### src/rtl/count_report_tx.sv
// Snapshots a counter on request, converts it to decimal ASCII with a sequential
// double-dabble engine and pushes the text frame into the UART TX FIFO.
// Optional leading mode tag ('U'/'D') when COUNT_REPORT_MODE_TAG_EN is defined.
module count_report_tx #(
  parameter int COUNT_W  = 14,
  parameter int DIGITS   = 4,
  parameter int EOL_CRLF = 1
) (
  input  logic               clk,
  input  logic               reset,
  input  logic               i_req,
  input  logic [COUNT_W-1:0] i_count,
  input  logic               i_mode,
  input  logic               i_fifo_full,
  output logic               o_push,
  output logic [7:0]         o_push_data,
  output logic               o_busy,
  output logic               o_done
);

`ifdef COUNT_REPORT_MODE_TAG_EN
  localparam int TAG_N = 1;
`else
  localparam int TAG_N = 0;
`endif
  localparam int BCD_W   = DIGITS * 4;
  localparam int FRAME_L = DIGITS + ((EOL_CRLF != 0) ? 2 : 1) + TAG_N;
  localparam int IDX_W   = $clog2(FRAME_L);
  localparam int ITER_W  = $clog2(COUNT_W + 1);
  localparam logic [COUNT_W-1:0] CLAMP_V = COUNT_W'(10**DIGITS - 1);

  typedef enum logic [1:0] {
    S_IDLE = 2'd0,
    S_CONV = 2'd1,
    S_SEND = 2'd2
  } state_t;

  state_t              r_state;
  state_t              w_next;
  logic [COUNT_W-1:0]  r_bin;
  logic [BCD_W-1:0]    r_bcd;
  logic [BCD_W-1:0]    w_bcd_adj;
  logic [ITER_W-1:0]   r_iter;
  logic [IDX_W-1:0]    r_idx;
  logic                r_done;
  logic                w_push;
  logic                w_last;
  logic                w_conv_end;
  logic [7:0]          w_data;

  // FIFO handshake: a byte transfers on every rising edge where o_push=1;
  // o_push is simply "byte available" qualified by !i_fifo_full, and
  // o_push_data stays stable until that byte has transferred.
  assign w_push     = (r_state == S_SEND) && !i_fifo_full;
  assign w_last     = w_push && (r_idx == IDX_W'(FRAME_L - 1));
  assign w_conv_end = (r_state == S_CONV) && (r_iter == ITER_W'(1));

  always_ff @(posedge clk or posedge reset) begin
    if (reset) r_state <= S_IDLE;
    else       r_state <= w_next;
  end

  always_comb begin
    w_next = r_state;
    case (r_state)
      S_IDLE:  if (i_req)      w_next = S_CONV;
      S_CONV:  if (w_conv_end) w_next = S_SEND;
      S_SEND:  if (w_last)     w_next = S_IDLE;
      default: w_next = S_IDLE;
    endcase
  end

  // Add-3 correction applied to each nibble ahead of the shift.
  always_comb begin
    w_bcd_adj = r_bcd;
    for (int d = 0; d < DIGITS; d++) begin
      if (r_bcd[d*4 +: 4] >= 4'd5) w_bcd_adj[d*4 +: 4] = r_bcd[d*4 +: 4] + 4'd3;
    end
  end

  always_ff @(posedge clk or posedge reset) begin
    if (reset) begin
      r_bin  <= '0;
      r_bcd  <= '0;
      r_iter <= '0;
      r_idx  <= '0;
      r_done <= 1'b0;
    end else begin
      r_done <= w_last;
      case (r_state)
        S_IDLE: begin
          if (i_req) begin
            r_bin  <= (i_count > CLAMP_V) ? CLAMP_V : i_count;
            r_bcd  <= '0;
            r_iter <= ITER_W'(COUNT_W);
            r_idx  <= '0;
          end
        end
        S_CONV: begin
          r_bcd  <= {w_bcd_adj[BCD_W-2:0], r_bin[COUNT_W-1]};
          r_bin  <= {r_bin[COUNT_W-2:0], 1'b0};
          r_iter <= r_iter - ITER_W'(1);
        end
        S_SEND: begin
          if (w_push) r_idx <= r_idx + IDX_W'(1);
        end
        default: ;
      endcase
    end
  end

`ifdef COUNT_REPORT_MODE_TAG_EN
  logic r_mode;

  always_ff @(posedge clk or posedge reset) begin
    if (reset)                         r_mode <= 1'b0;
    else if (r_state == S_IDLE && i_req) r_mode <= i_mode;
  end
`else
  logic w_unused_mode;
  assign w_unused_mode = i_mode;
`endif

  // Byte selection: [tag], digits MSD first, then CR (optional) and LF.
  always_comb begin
    w_data = 8'h00;
    if (r_state == S_SEND) begin
      w_data = 8'h0A;
      if ((EOL_CRLF != 0) && (r_idx == IDX_W'(TAG_N + DIGITS))) w_data = 8'h0D;
      for (int d = 0; d < DIGITS; d++) begin
        if (r_idx == IDX_W'(TAG_N + d)) w_data = {4'h3, r_bcd[(DIGITS-1-d)*4 +: 4]};
      end
`ifdef COUNT_REPORT_MODE_TAG_EN
      if (r_idx == '0) w_data = r_mode ? 8'h44 : 8'h55;
`endif
    end
  end

  assign o_push      = w_push;
  assign o_push_data = w_data;
  assign o_busy      = (r_state != S_IDLE);
  assign o_done      = r_done;

endmodule

### config.mk
export PLATFORM = ihp-sg13g2
export DESIGN_NAME = count_report_tx
export DESIGN_NICKNAME = d
export VERILOG_FILES = /design/src/rtl/count_report_tx.sv
export SDC_FILE = /design/constraint.sdc
export NUM_CORES = 1
export LEC_CHECK = 0
export CAP_MARGIN = 40
export CORE_ASPECT_RATIO = 1.75
export CORE_UTILIZATION = 35
export DETAILED_ROUTE_END_ITERATION = 10
export DONT_BUFFER_PORTS = 1
export SLEW_MARGIN = 5
export SYNTH_ARGS = -nofsm -noshare
export SYNTH_HDL_FRONTEND = slang
export SYNTH_SLANG_ARGS = --single-unit
export TNS_END_PERCENT = 50
### constraint.sdc
create_clock -name clk -period 1.6 [get_ports clk]
set_input_delay 0.32 -clock clk [delete_from_list [all_inputs] [get_ports clk]]
set_output_delay 0.32 -clock clk [all_outputs]
set_load 0.02 [all_outputs]
* Word level (Yosys, flattened, before mapping)
Cells that the tools add are included.
** Storage, ports and cells
- Bits in registers :: 40
- Output and inout port bits :: 11
** Cells by class
- Add/subtract/negate cells :: 6
- $lt $le $gt $ge :: 5
- Equality and inequality tests :: 12
- Multiplexer cells :: 24
- Reduce and logical (&&, ||, !) cells :: 12
** Operators by type and width (number)
- $mux W8 :: 4
- $pmux W16 S2 :: 1
- $mux W14 :: 2
- $pmux W14 S2 :: 1
- $ge A4 B3 Y1 const B :: 4
- $mux W16 :: 1
- $mux W4 :: 4
- $gt A14 B14 Y1 const B :: 1
- $add A4 B2 Y4 const B :: 3
- $mux W3 :: 4
- $ne A2 B2 Y1 const B :: 4
- $pmux W4 S2 :: 1
- $eq A3 B2 Y1 const B :: 2
- $eq A3 B3 Y1 const B :: 2
- $mux W2 :: 3
- $mux W6 :: 1
- $pmux W2 S3 :: 1
- $pmux W3 S2 :: 1
- $reduce_and A3 Y1 :: 2
- $reduce_bool A2 Y1 :: 3
- $eq A4 B1 Y1 const B :: 1
- $sub A4 B1 Y4 const B :: 1
- $add A3 B1 Y3 const B :: 1
- $add A3 B2 Y3 const B :: 1
- other kinds (8) :: 10

* Longest topological paths before layout
Gate-level depths: netlist of run 1.
- Depth after elaboration :: 7
- Depth in mapped cells :: 7
- Gate-level depth less buffers :: 4

* Worst setup path after synthesis of run 1
Ideal clock, no wire load.
- Path type :: reg2out
- Start point :: register r_idx[1]
- End point :: output port o_push_data[1]
- Arrival :: 0.828 ns
- Path slack :: 0.452 ns
- Cell stages (with the launch flop) :: 5
- Path through :: dfrbpq_1 -> buf_1 -> a21o_1 -> o21ai_1 -> a221oi_1
** Between the ends
- Word-level cells in the longest chain between the ends :: 7
- Elaborated cells between the ends (all ways) :: 11
** RTL lines
- start, declared :: RTL line 44 : logic [IDX_W-1:0] r_idx;
- start signal, assigned :: RTL line 105 : if (w_push) r_idx <= r_idx + IDX_W'(1);
- $eq A3 B3 Y1 :: RTL line 129 : if ((EOL_CRLF != 0) && (r_idx == IDX_W'(TAG_N + DIGITS))) w_data = 8'h0D;
- $mux W3 :: RTL line 129
- $mux W6 :: RTL line 131 : if (r_idx == IDX_W'(TAG_N + d)) w_data = {4'h3, r_bcd[(DIGITS-1-d)*4 +: 4]};
- $mux W8 (2 in a row) :: RTL line 131
- $mux W8 * :: RTL line 131
- $mux W8 * :: RTL line 127 : if (r_state == S_SEND) begin
- end, declared :: RTL line 16 : output logic [7:0] o_push_data,
Every way passes the cells marked *; elsewhere a longest branch is shown, timed or not.

* Worst setup path after layout of run 1
- Start point :: register r_idx[1]
- End point :: output port o_push_data[0]
The elaborated chain is that of the path after synthesis.

==> results of run 1 <==
-- power by group --
group	total, mW	switching, mW	internal, mW
registers	2.15	0.254	1.89
logic	0.874	0.463	0.411
clock network	0.660	0.248	0.412
-- metal layers --
layer / wire length, microns / track usage [%] / vias up / share of wire (%)
Metal4: 146 / 0.326 / 0 / 2.0
Metal5: 0 / 0 / - / 0
Metal3: 2810 / 6.96 / 33 / 39
Metal2: 4230 / 14.8 / 807 / 59
Metal1: - / - / 966 / -
-- worst paths after layout --
check | endpoint | slack (ps)
max | o_push_data[0] | 200
min | r_bin[11] | 250
max reg2reg | r_bin[13] | 380
min reg2reg | r_bin[0] | 290
max in group asynchronous | r_bcd[1] | 780
min in group asynchronous | r_bcd[7] | 430
-- state kept, by name (all words and copies together), names as in the netlist --
signal   cells
o_done       1
r_state      2
r_bcd       16
r_iter       4
r_bin       14
r_idx        3
-- cell usage after synthesis --
cell,n,area (sq um)
buf_8,4,94.3
o21ai_1,43,390
and3_1,1,12.7
nor3_1,12,109
nand4_1,1,10.9
a21oi_1,7,63.5
a221oi_1,5,72.6
buf_1,5,36.3
nor4_1,4,43.5
a22oi_1,14,152
or4_1,1,14.5
nand2_1,22,160
xnor2_1,1,14.5
dfrbpq_1,40,1960
nand3_1,5,45.4
tielo,1,7.26
mux2_1,4,72.6
buf_2,2,18.1
nand2b_2,2,29.0
nor2_1,27,196
a21o_1,6,76.2
nand2b_1,4,36.3
nor2b_1,8,72.6
or2_1,5,45.4
nand3b_1,5,63.5
mux4_1,1,38.1
xor2_1,3,43.5
nor2b_2,1,12.7
buf_4,6,87.1
inv_1,22,120
-- through the flow --
step | setup slack, ps | std cells | util (%) | instance area, sq um | hold WS, ps
2_1_floorplan | 376 | 263 | - | 4100 | 263
4_1_cts | 172 | 278 | 37.6 | 4270 | 237
5_1_grt | 77.1 | 278 | 37.6 | 4270 | 234
3_3_place_gp | 384 | 269 | 35.8 | 4060 | 276
6_report | 200 | 278 | 37.6 | 4270 | 247
3_5_place_dp | 372 | 269 | 35.8 | 4060 | 279
-- cell families after synthesis --
kind of cell           count (synthesis)  synth area share (%)
multiplexers                           5                  2.70
AND/OR/NAND/NOR                       98                  20.8
XOR/XNOR                               4                  1.42
buffers and inverters                 39                  8.68
other                                  1                 0.177
AO/OA/AOI/OAI                         75                  18.4
flip-flops                            40                  47.8
-- cell type report --
| class | instances | area (sq um) |
|---|---|---|
| inverter | 22 | 120 |
| fill | 749 | 7070 |
| multi-input combinational | 182 | 1770 |
| sequential | 40 | 1960 |
| tie | 2 | 14.5 |
| timing repair buffer | 23 | 191 |
| clock buffer | 9 | 212 |
-- critical path, cell delays in order, from the launching register on --
cell	delay (ps)
dfrbpq_1	240
buf_1	210
nand3b_1	120
o21ai_1	50
a22oi_1	90
nor2_1	190
==> flow_metrics.env, run 1 <==
export IMPL_taps=0
export IMPL_drt_iter0_markers=91
export IMPL_ant_nets=0
export IMPL_postCtsSetupBuffers=0
export IMPL_crit_arrival_ps=1080
export IMPL_drc=0
export IMPL_synth_seq_area_share_pct=47.8
export IMPL_slew_headroom_pct=85.8
export IMPL_ys_warn_count=1
export IMPL_fin_crit_sh_pct=87.5
export IMPL_final_common_cell="o21ai_1"
export IMPL_fin_crit_ps=1400
export IMPL_clkSlewWorstSetupHoldPaths_ps=30
export IMPL_finClkSkew_ps=1.83
export IMPL_vdd_drop_max_mv=9.08
export IMPL_maxSlewViolCount=0
export IMPL_initial_core_util_pct=36.1
export IMPL_cp_max_fo=8
export IMPL_gr_total_overflow=0
export IMPL_hold_path_depth=2
export IMPL_track_usage_pct=5.24
export IMPL_hp_start="i_count[11]"
export IMPL_path_class="reg2out"
export IMPL_rr_worst_depth=5
export IMPL_tightest_slew_ps=356
export IMPL_layout_common_cells="o21ai_1, dfrbpq_1, nor2_1, inv_1, nand2_1"
export IMPL_clock_tree_buffer_depth=2
export IMPL_dp_hpwl_microns=5490
export IMPL_synth_area_per_cell_sq_um=15.6
export IMPL_rr_startpoint="r_state[1]"
export IMPL_power_density_nw_per_um2=862
export IMPL_clock_sinks=40
export IMPL_tritoncts="done"
export IMPL_grt_pass1_wl_microns=11900
export IMPL_critPathLaunch="r_idx[1]"
export IMPL_setup_violations=0
export IMPL_synth_cell_area_sq_um=4100
export IMPL_synth_cell_type_count=30
export IMPL_drv_cap=0
export IMPL_finalHoldViolCount=0
export IMPL_antenna_found_initial=0
export IMPL_tns_ps=0
export IMPL_netlist_instances=262
export IMPL_cts_made_buffers=9
export IMPL_area_growth_pct=4.25
export IMPL_p_leak_nw=456
export IMPL_yosys_register_bits=40
export IMPL_die_y_microns=178
export IMPL_place_congestion=0.500
export IMPL_row_count=37
export IMPL_worst_setup_path_start_kind="flop"
export IMPL_hp_class="in2reg"
export IMPL_cts_resized_gates=0
export IMPL_wirelength_microns=7190
export IMPL_required_ps=1280
export IMPL_coreArea_sq_um=11300
export IMPL_vias=1806
export IMPL_wl_per_cell_microns=25.9
export IMPL_drive_above_1_share_pct=6.12
export IMPL_cts_hold_buf=0
export IMPL_clock_fmax_mhz=714
export IMPL_grt_pass1_vias=1903
export IMPL_grt_max_degree=9
export IMPL_fanout_violations=0
export IMPL_end_kind="primary output"
export IMPL_avgViaCountPerCell=6.50
export IMPL_cts_max_level=3
export IMPL_dieWidth_microns=117
export IMPL_n_antenna_cell=0
export IMPL_io_buffers=0
export IMPL_drt_pass1_iter_count=4
export IMPL_io_pins=30
export IMPL_design_die_area_sq_um=20800
export IMPL_root_buffer="buf_8"
export IMPL_rsz0062_at_grt="false"
export IMPL_clock_latency_ps=170
export IMPL_nets=299
export IMPL_finalPower_mw=3.68
export IMPL_outcome="finished clean"
Power figures use the tool's default switching activity.
==> run 2, diff against run 1 <==
Settings changed: PLACE_DENSITY from default to 0.61.
==> run 2 against run 1 <==
Hold slack about the same; combinational power rose by 0.8%; critical endpoint is now o_push_data[3]; via count grew 0.78%; highest routed layer unchanged; largest power group unchanged.
==> flow_metrics.env, run 2 (synthesis gave the netlist of run 1 again) <==
export IMPL_outcome="finished clean"
export IMPL_grt_pass1_wl_microns=12100
export IMPL_cts_made_buffers=9
export IMPL_cts_max_level=3
export IMPL_grt_use_metal2_pct=16.0
export IMPL_place_inst=269
export IMPL_path_class="reg2out"
export IMPL_vias=1820
export IMPL_clock_latency_ps=170
export IMPL_vdd_drop_max_mv=4.59
export IMPL_final_common_cell="o21ai_1"
export IMPL_setup_violations=0
export IMPL_post_route_cell_area_sq_um=4250
export IMPL_wirelength_microns=7510
export IMPL_root_buffer="buf_8"
export IMPL_antenna_found_initial=0
export IMPL_critical_path_max_stage_delay_ps=230
export IMPL_drt_iter0_markers=85
export IMPL_dieWidth_microns=117
export IMPL_gr_usage_metal3_pct=6.76
export IMPL_end_kind="primary output"
export IMPL_p_clk_share_pct=17.8
export IMPL_fin_ws_ps=230
export IMPL_cts_resized_gates=0
export IMPL_worst_setup_path_start_kind="flop"
export IMPL_area_growth_pct=3.81
export IMPL_pre_cts_ws_ps=375
export IMPL_hp_class="in2reg"
export IMPL_n_antenna_cell=0
export IMPL_avgViaCountPerCell=6.55
export IMPL_worst_path_buf_inv=2
export IMPL_hold_path_depth=2
export IMPL_die_y_microns=178
export IMPL_switchingPower_mw=0.967
export IMPL_design_die_area_sq_um=20800
export IMPL_initial_core_util_pct=36.1
export IMPL_clock_sinks=40
export IMPL_fin_crit_sh_pct=85.6
export IMPL_crit_slowest_cell="dfrbpq_1"
export IMPL_finClkSkew_ps=2.52
export IMPL_power_density_nw_per_um2=866
export IMPL_drive_above_1_share_pct=5.40
export IMPL_tns_ps=0
export IMPL_p_leak_nw=457
export IMPL_io_buffers=0
export IMPL_rr_startpoint="r_state[0]"
export IMPL_crit_chain="buf_1 -> buf_1 -> mux4_1 -> nor2_1 -> nor2_1"
export IMPL_taps=0
export IMPL_drc=0
export IMPL_crit_family="buffers and inverters"
export IMPL_power_frac_comb_pct=23.9
export IMPL_clock_tree_buffer_depth=2
export IMPL_finalHoldViolCount=0
export IMPL_largest_reg_flops=16
export IMPL_drt_pass1_iter_count=4
export IMPL_wl_per_cell_microns=27.0
export IMPL_finalPower_mw=3.68
export IMPL_nets=299
export IMPL_tritoncts="done"
export IMPL_busiest_layer="Metal2"
export IMPL_power_frac_seq_pct=58.3
export IMPL_swShare_pct=26.3
export IMPL_cts_hold_buf=0
export IMPL_postCtsSetupBuffers=0
export IMPL_r2r_setup_slack_ps=360
export IMPL_rr_worst_depth=7
export IMPL_clock_fmax_mhz=730
export IMPL_track_usage_pct=5.41
export IMPL_slew_headroom_pct=84.7
export IMPL_fin_crit_ps=1370
export IMPL_rsz0062_at_grt="false"
export IMPL_cp_max_fo=7
export IMPL_gr_total_overflow=0
export IMPL_maxSlewViolCount=0
export IMPL_io_pins=30
export IMPL_clkSlewWorstSetupHoldPaths_ps=30
export IMPL_crit_arrival_ps=1050
export IMPL_ant_nets=0
export IMPL_tightest_slew_ps=384
export IMPL_hp_start="i_count[12]"
export IMPL_required_ps=1280
export IMPL_p_int_mw=2.71
export IMPL_dp_hpwl_microns=5920
export IMPL_row_count=37
export IMPL_largest_register="r_bcd"
export IMPL_grtUsagemetal4_pct=0.280
export IMPL_coreArea_sq_um=11300
export IMPL_drv_cap=0
export IMPL_top_regs="r_bcd: 16 flops, r_bin: 14 flops, r_iter: 4 flops"
export IMPL_fin_cells=278
export IMPL_fanout_violations=0
export IMPL_grt_max_degree=9
export IMPL_dpl_cell_area_sq_um=4040
export IMPL_reg2reg_to="r_bin[4]"
export IMPL_grt_pass1_vias=1815
export IMPL_place_congestion=0.491
export IMPL_layout_common_cells="o21ai_1, dfrbpq_1, nor2_1, inv_1, nand2_1"
export IMPL_holdPathEnd="r_bin[12]"
## run 2: cell types whose count changed in the layout (fill, tap and decap cells not counted)
cell	before	now
buf_8	10	9
buf_1	18	20
buf_2	4	3
## run 2: layer usage
metal,wire (microns),part of all wire [%]
Metal2,4390,58
Metal3,2870,38
Metal4,257,3.4
Metal5,0,0
## run 2: worst reg2reg max path, delay by kind of cell, from the launching register on
family                 cells  stage delay [ps]
buffers and inverters      3              420
and+or+nand+nor            2              260
DFF                        1              240
AOI/OAI and AO/OA          2              200
## run 2: cell type report
cell class	count	area, sq um
sequential	40	1960
tie	2	14.5
multi-input combinational	182	1770
timing repair buffer	23	172
clock buffer	9	212
fill	744	7090
inverter	22	120
## run 2: stage by stage
stage | utilization [%] | hold WS (ps)
2_1_floorplan | - | 263
3_3_place_gp | 35.6 | 278
3_5_place_dp | 35.6 | 287
4_1_cts | 37.5 | 232
5_1_grt | 37.5 | 237
6_report | 37.5 | 247
## run 2: how the worst max path moves through the flow
| stage | startpoint | to | slack [ps] | depth (start not counted) |
|---|---|---|---|---|
| detailed placement | r_state[0] | r_bin[4] | 380 | 7 |
| finish | r_idx[1] | o_push_data[3] | 230 | 5 |
| CTS | r_idx[1] | o_push_data[3] | 210 | 5 |
| global route | r_idx[1] | o_push_data[3] | 130 | 5 |
| floorplan | reset | o_done | 380 | 1 |
| global placement | r_state[0] | r_bin[9] | 420 | 6 |
## run 2: power groups by stage
stage               Combinational, mW  Sequential (mW)  Clock [mW]
CTS                             0.887             2.15       0.673
floorplan                       0.797             2.07           0
global route                     1.01             2.20       0.711
finish                          0.881             2.15       0.655
detailed placement              0.882             2.16           0
global placement                0.865             2.15           0
==> run 3, diff against run 2 <==
Settings changed: CELL_PAD_IN_SITES_DETAIL_PLACEMENT from default to 1, CELL_PAD_IN_SITES_GLOBAL_PLACEMENT from default to 1, PLACE_DENSITY 0.61 to 0.71.
==> run 3 against run 2 <==
Cell count rose by 1.4%; via count rose by 4.5%; core utilization rose by 0.21 points; sequential share of layout area fell by 0.25 points; critical path type unchanged; largest power group unchanged.
==> flow_metrics.env, run 3 (synthesis gave the netlist of run 1 again) <==
export IMPL_outcome="finished clean"
export IMPL_hold_path_depth=2
export IMPL_drt_pass1_iter_count=4
export IMPL_critical_path_max_stage_delay_ps=270
export IMPL_track_usage_pct=5.93
export IMPL_hp_class="in2reg"
export IMPL_vias=1902
export IMPL_switchingPower_mw=1.01
export IMPL_largest_reg_flops=16
export IMPL_path_class="reg2out"
export IMPL_antenna_found_initial=0
export IMPL_rr_worst_depth=6
export IMPL_io_buffers=0
export IMPL_drv_cap=0
export IMPL_metal3_length_microns=3010
export IMPL_avgViaCountPerCell=6.74
export IMPL_cts_resized_gates=0
export IMPL_cts_made_buffers=9
export IMPL_clock_tree_buffer_depth=2
export IMPL_crit_family="buffers and inverters"
export IMPL_drive_above_1_share_pct=4.26
export IMPL_slew_headroom_pct=87.5
export IMPL_final_common_cell="o21ai_1"
export IMPL_area_growth_pct=4.38
export IMPL_worst_setup_path_start_kind="flop"
export IMPL_crit_slowest_cell="dfrbpq_1"
export IMPL_finClkSkew_ps=2.10
export IMPL_design_die_area_sq_um=20800
export IMPL_p_leak_nw=431
export IMPL_initial_core_util_pct=36.1
export IMPL_power_density_nw_per_um2=872
export IMPL_clkSlewWorstSetupHoldPaths_ps=30
export IMPL_n_antenna_cell=0
export IMPL_wl_per_cell_microns=29.5
export IMPL_crit_arrival_ps=1090
export IMPL_row_count=37
export IMPL_wirelength_microns=8330
export IMPL_vdd_drop_max_mv=5.09
export IMPL_clock_latency_ps=170
export IMPL_tns_ps=0
export IMPL_p_int_mw=2.72
export IMPL_clock_sinks=40
export IMPL_drt_iter0_markers=73
export IMPL_power_frac_seq_pct=57.8
export IMPL_rsz0062_at_grt="false"
export IMPL_gr_total_overflow=0
export IMPL_largest_register="r_bcd"
export IMPL_cts_max_level=3
export IMPL_wl_metal2_microns=5280
export IMPL_fin_crit_sh_pct=88.1
export IMPL_coreArea_sq_um=11300
export IMPL_layout_common_cells="o21ai_1, dfrbpq_1, nor2_1, buf_1"
export IMPL_p_clk_share_pct=18.1
export IMPL_place_congestion=0.481
export IMPL_setup_violations=0
export IMPL_worst_path_buf_inv=2
export IMPL_fin_ws_ps=191
export IMPL_grt_pass1_vias=1954
export IMPL_finalPower_mw=3.73
export IMPL_dieWidth_microns=117
export IMPL_dp_hpwl_microns=6420
export IMPL_grt_max_degree=9
export IMPL_die_y_microns=178
export IMPL_pre_cts_ws_ps=363
export IMPL_required_ps=1280
export IMPL_fanout_violations=0
export IMPL_nets=303
export IMPL_worst_path_stages=4
export IMPL_swShare_pct=27.1
export IMPL_end_kind="primary output"
export IMPL_maxSlewViolCount=0
export IMPL_fin_crit_ps=1410
export IMPL_root_buffer="buf_8"
export IMPL_drc=0
export IMPL_grt_pass1_wl_microns=13300
export IMPL_cp_max_fo=7
export IMPL_power_frac_comb_pct=24.2
export IMPL_taps=0
export IMPL_postCtsSetupBuffers=0
export IMPL_finalHoldViolCount=0
export IMPL_tritoncts="done"
export IMPL_top_regs="r_bcd: 16 flops, r_bin: 14 flops, r_iter: 4 flops"
export IMPL_dr_wl_metal4_microns=38
export IMPL_cts_hold_buf=0
export IMPL_crit_path_frequent_cell="buf_1"
export IMPL_crit_chain="nand2b_1 -> buf_1 -> a221oi_1 -> buf_1"
export IMPL_ant_nets=0
export IMPL_io_pins=30
export IMPL_utilization_pct=37.7
export IMPL_tightest_slew_ps=315
export IMPL_clock_fmax_mhz=710
[run 3: cell count changes in the layout (fill, tap and decap cells not counted)]
cell / change
buf_2: -3
buf_1: +7
[run 3: worst reg2reg max path, delay by kind of cell (launching register included)]
kind,cells,stage delay (ps)
and+or+nand+nor,2,260
DFF,1,270
buffers and inverters,3,500
AOI/OAI and AO/OA,1,40
[run 3: layout make-up]
class                      instances  area (sq um)
clock buffer                       9           212
inverter                          22           120
multi-input combinational        182          1770
sequential                        40          1960
fill                             838          7070
timing repair buffer              27           196
tie                                2          14.5
[run 3: metal layers]
layer / GRT usage (%) / part of all wire [%]
Metal2: 18.1 / 63
Metal3: 7.19 / 36
Metal4: 0 / 0.46
Metal5: 0 / 0
[run 3: through the flow]
| step | area, sq um | instances | hold WS (ps) |
|---|---|---|---|
| after global placement | 4060 | 273 | 274 |
| after CTS | 4280 | 282 | 237 |
| after floorplan | 4100 | 263 | 263 |
| after global routing | 4280 | 282 | 241 |
| final | 4280 | 282 | 243 |
| after detailed placement | 4060 | 273 | 283 |
[run 3: worst paths after layout]
check / startpoint / end / slack, ps
worst min register to register: r_bin[0] / r_bin[0] / 290
worst min-delay path: i_count[11] / r_bin[11] / 240
max in group asynchronous: reset / r_bin[7] / 860
worst max-delay path: r_state[1] / o_push_data[1] / 190
min in group asynchronous: reset / r_bin[11] / 430
worst max register to register: r_state[1] / r_bcd[4] / 400
[run 3: power by group through the flow]
| stage | clock network (mW) | logic [mW] | registers [mW] |
|---|---|---|---|
| floorplan | 0 | 0.797 | 2.07 |
| global placement | 0 | 0.864 | 2.16 |
| detailed placement | 0 | 0.902 | 2.17 |
| CTS | 0.692 | 0.910 | 2.16 |
| global route | 0.729 | 1.02 | 2.20 |
| finish | 0.674 | 0.901 | 2.15 |
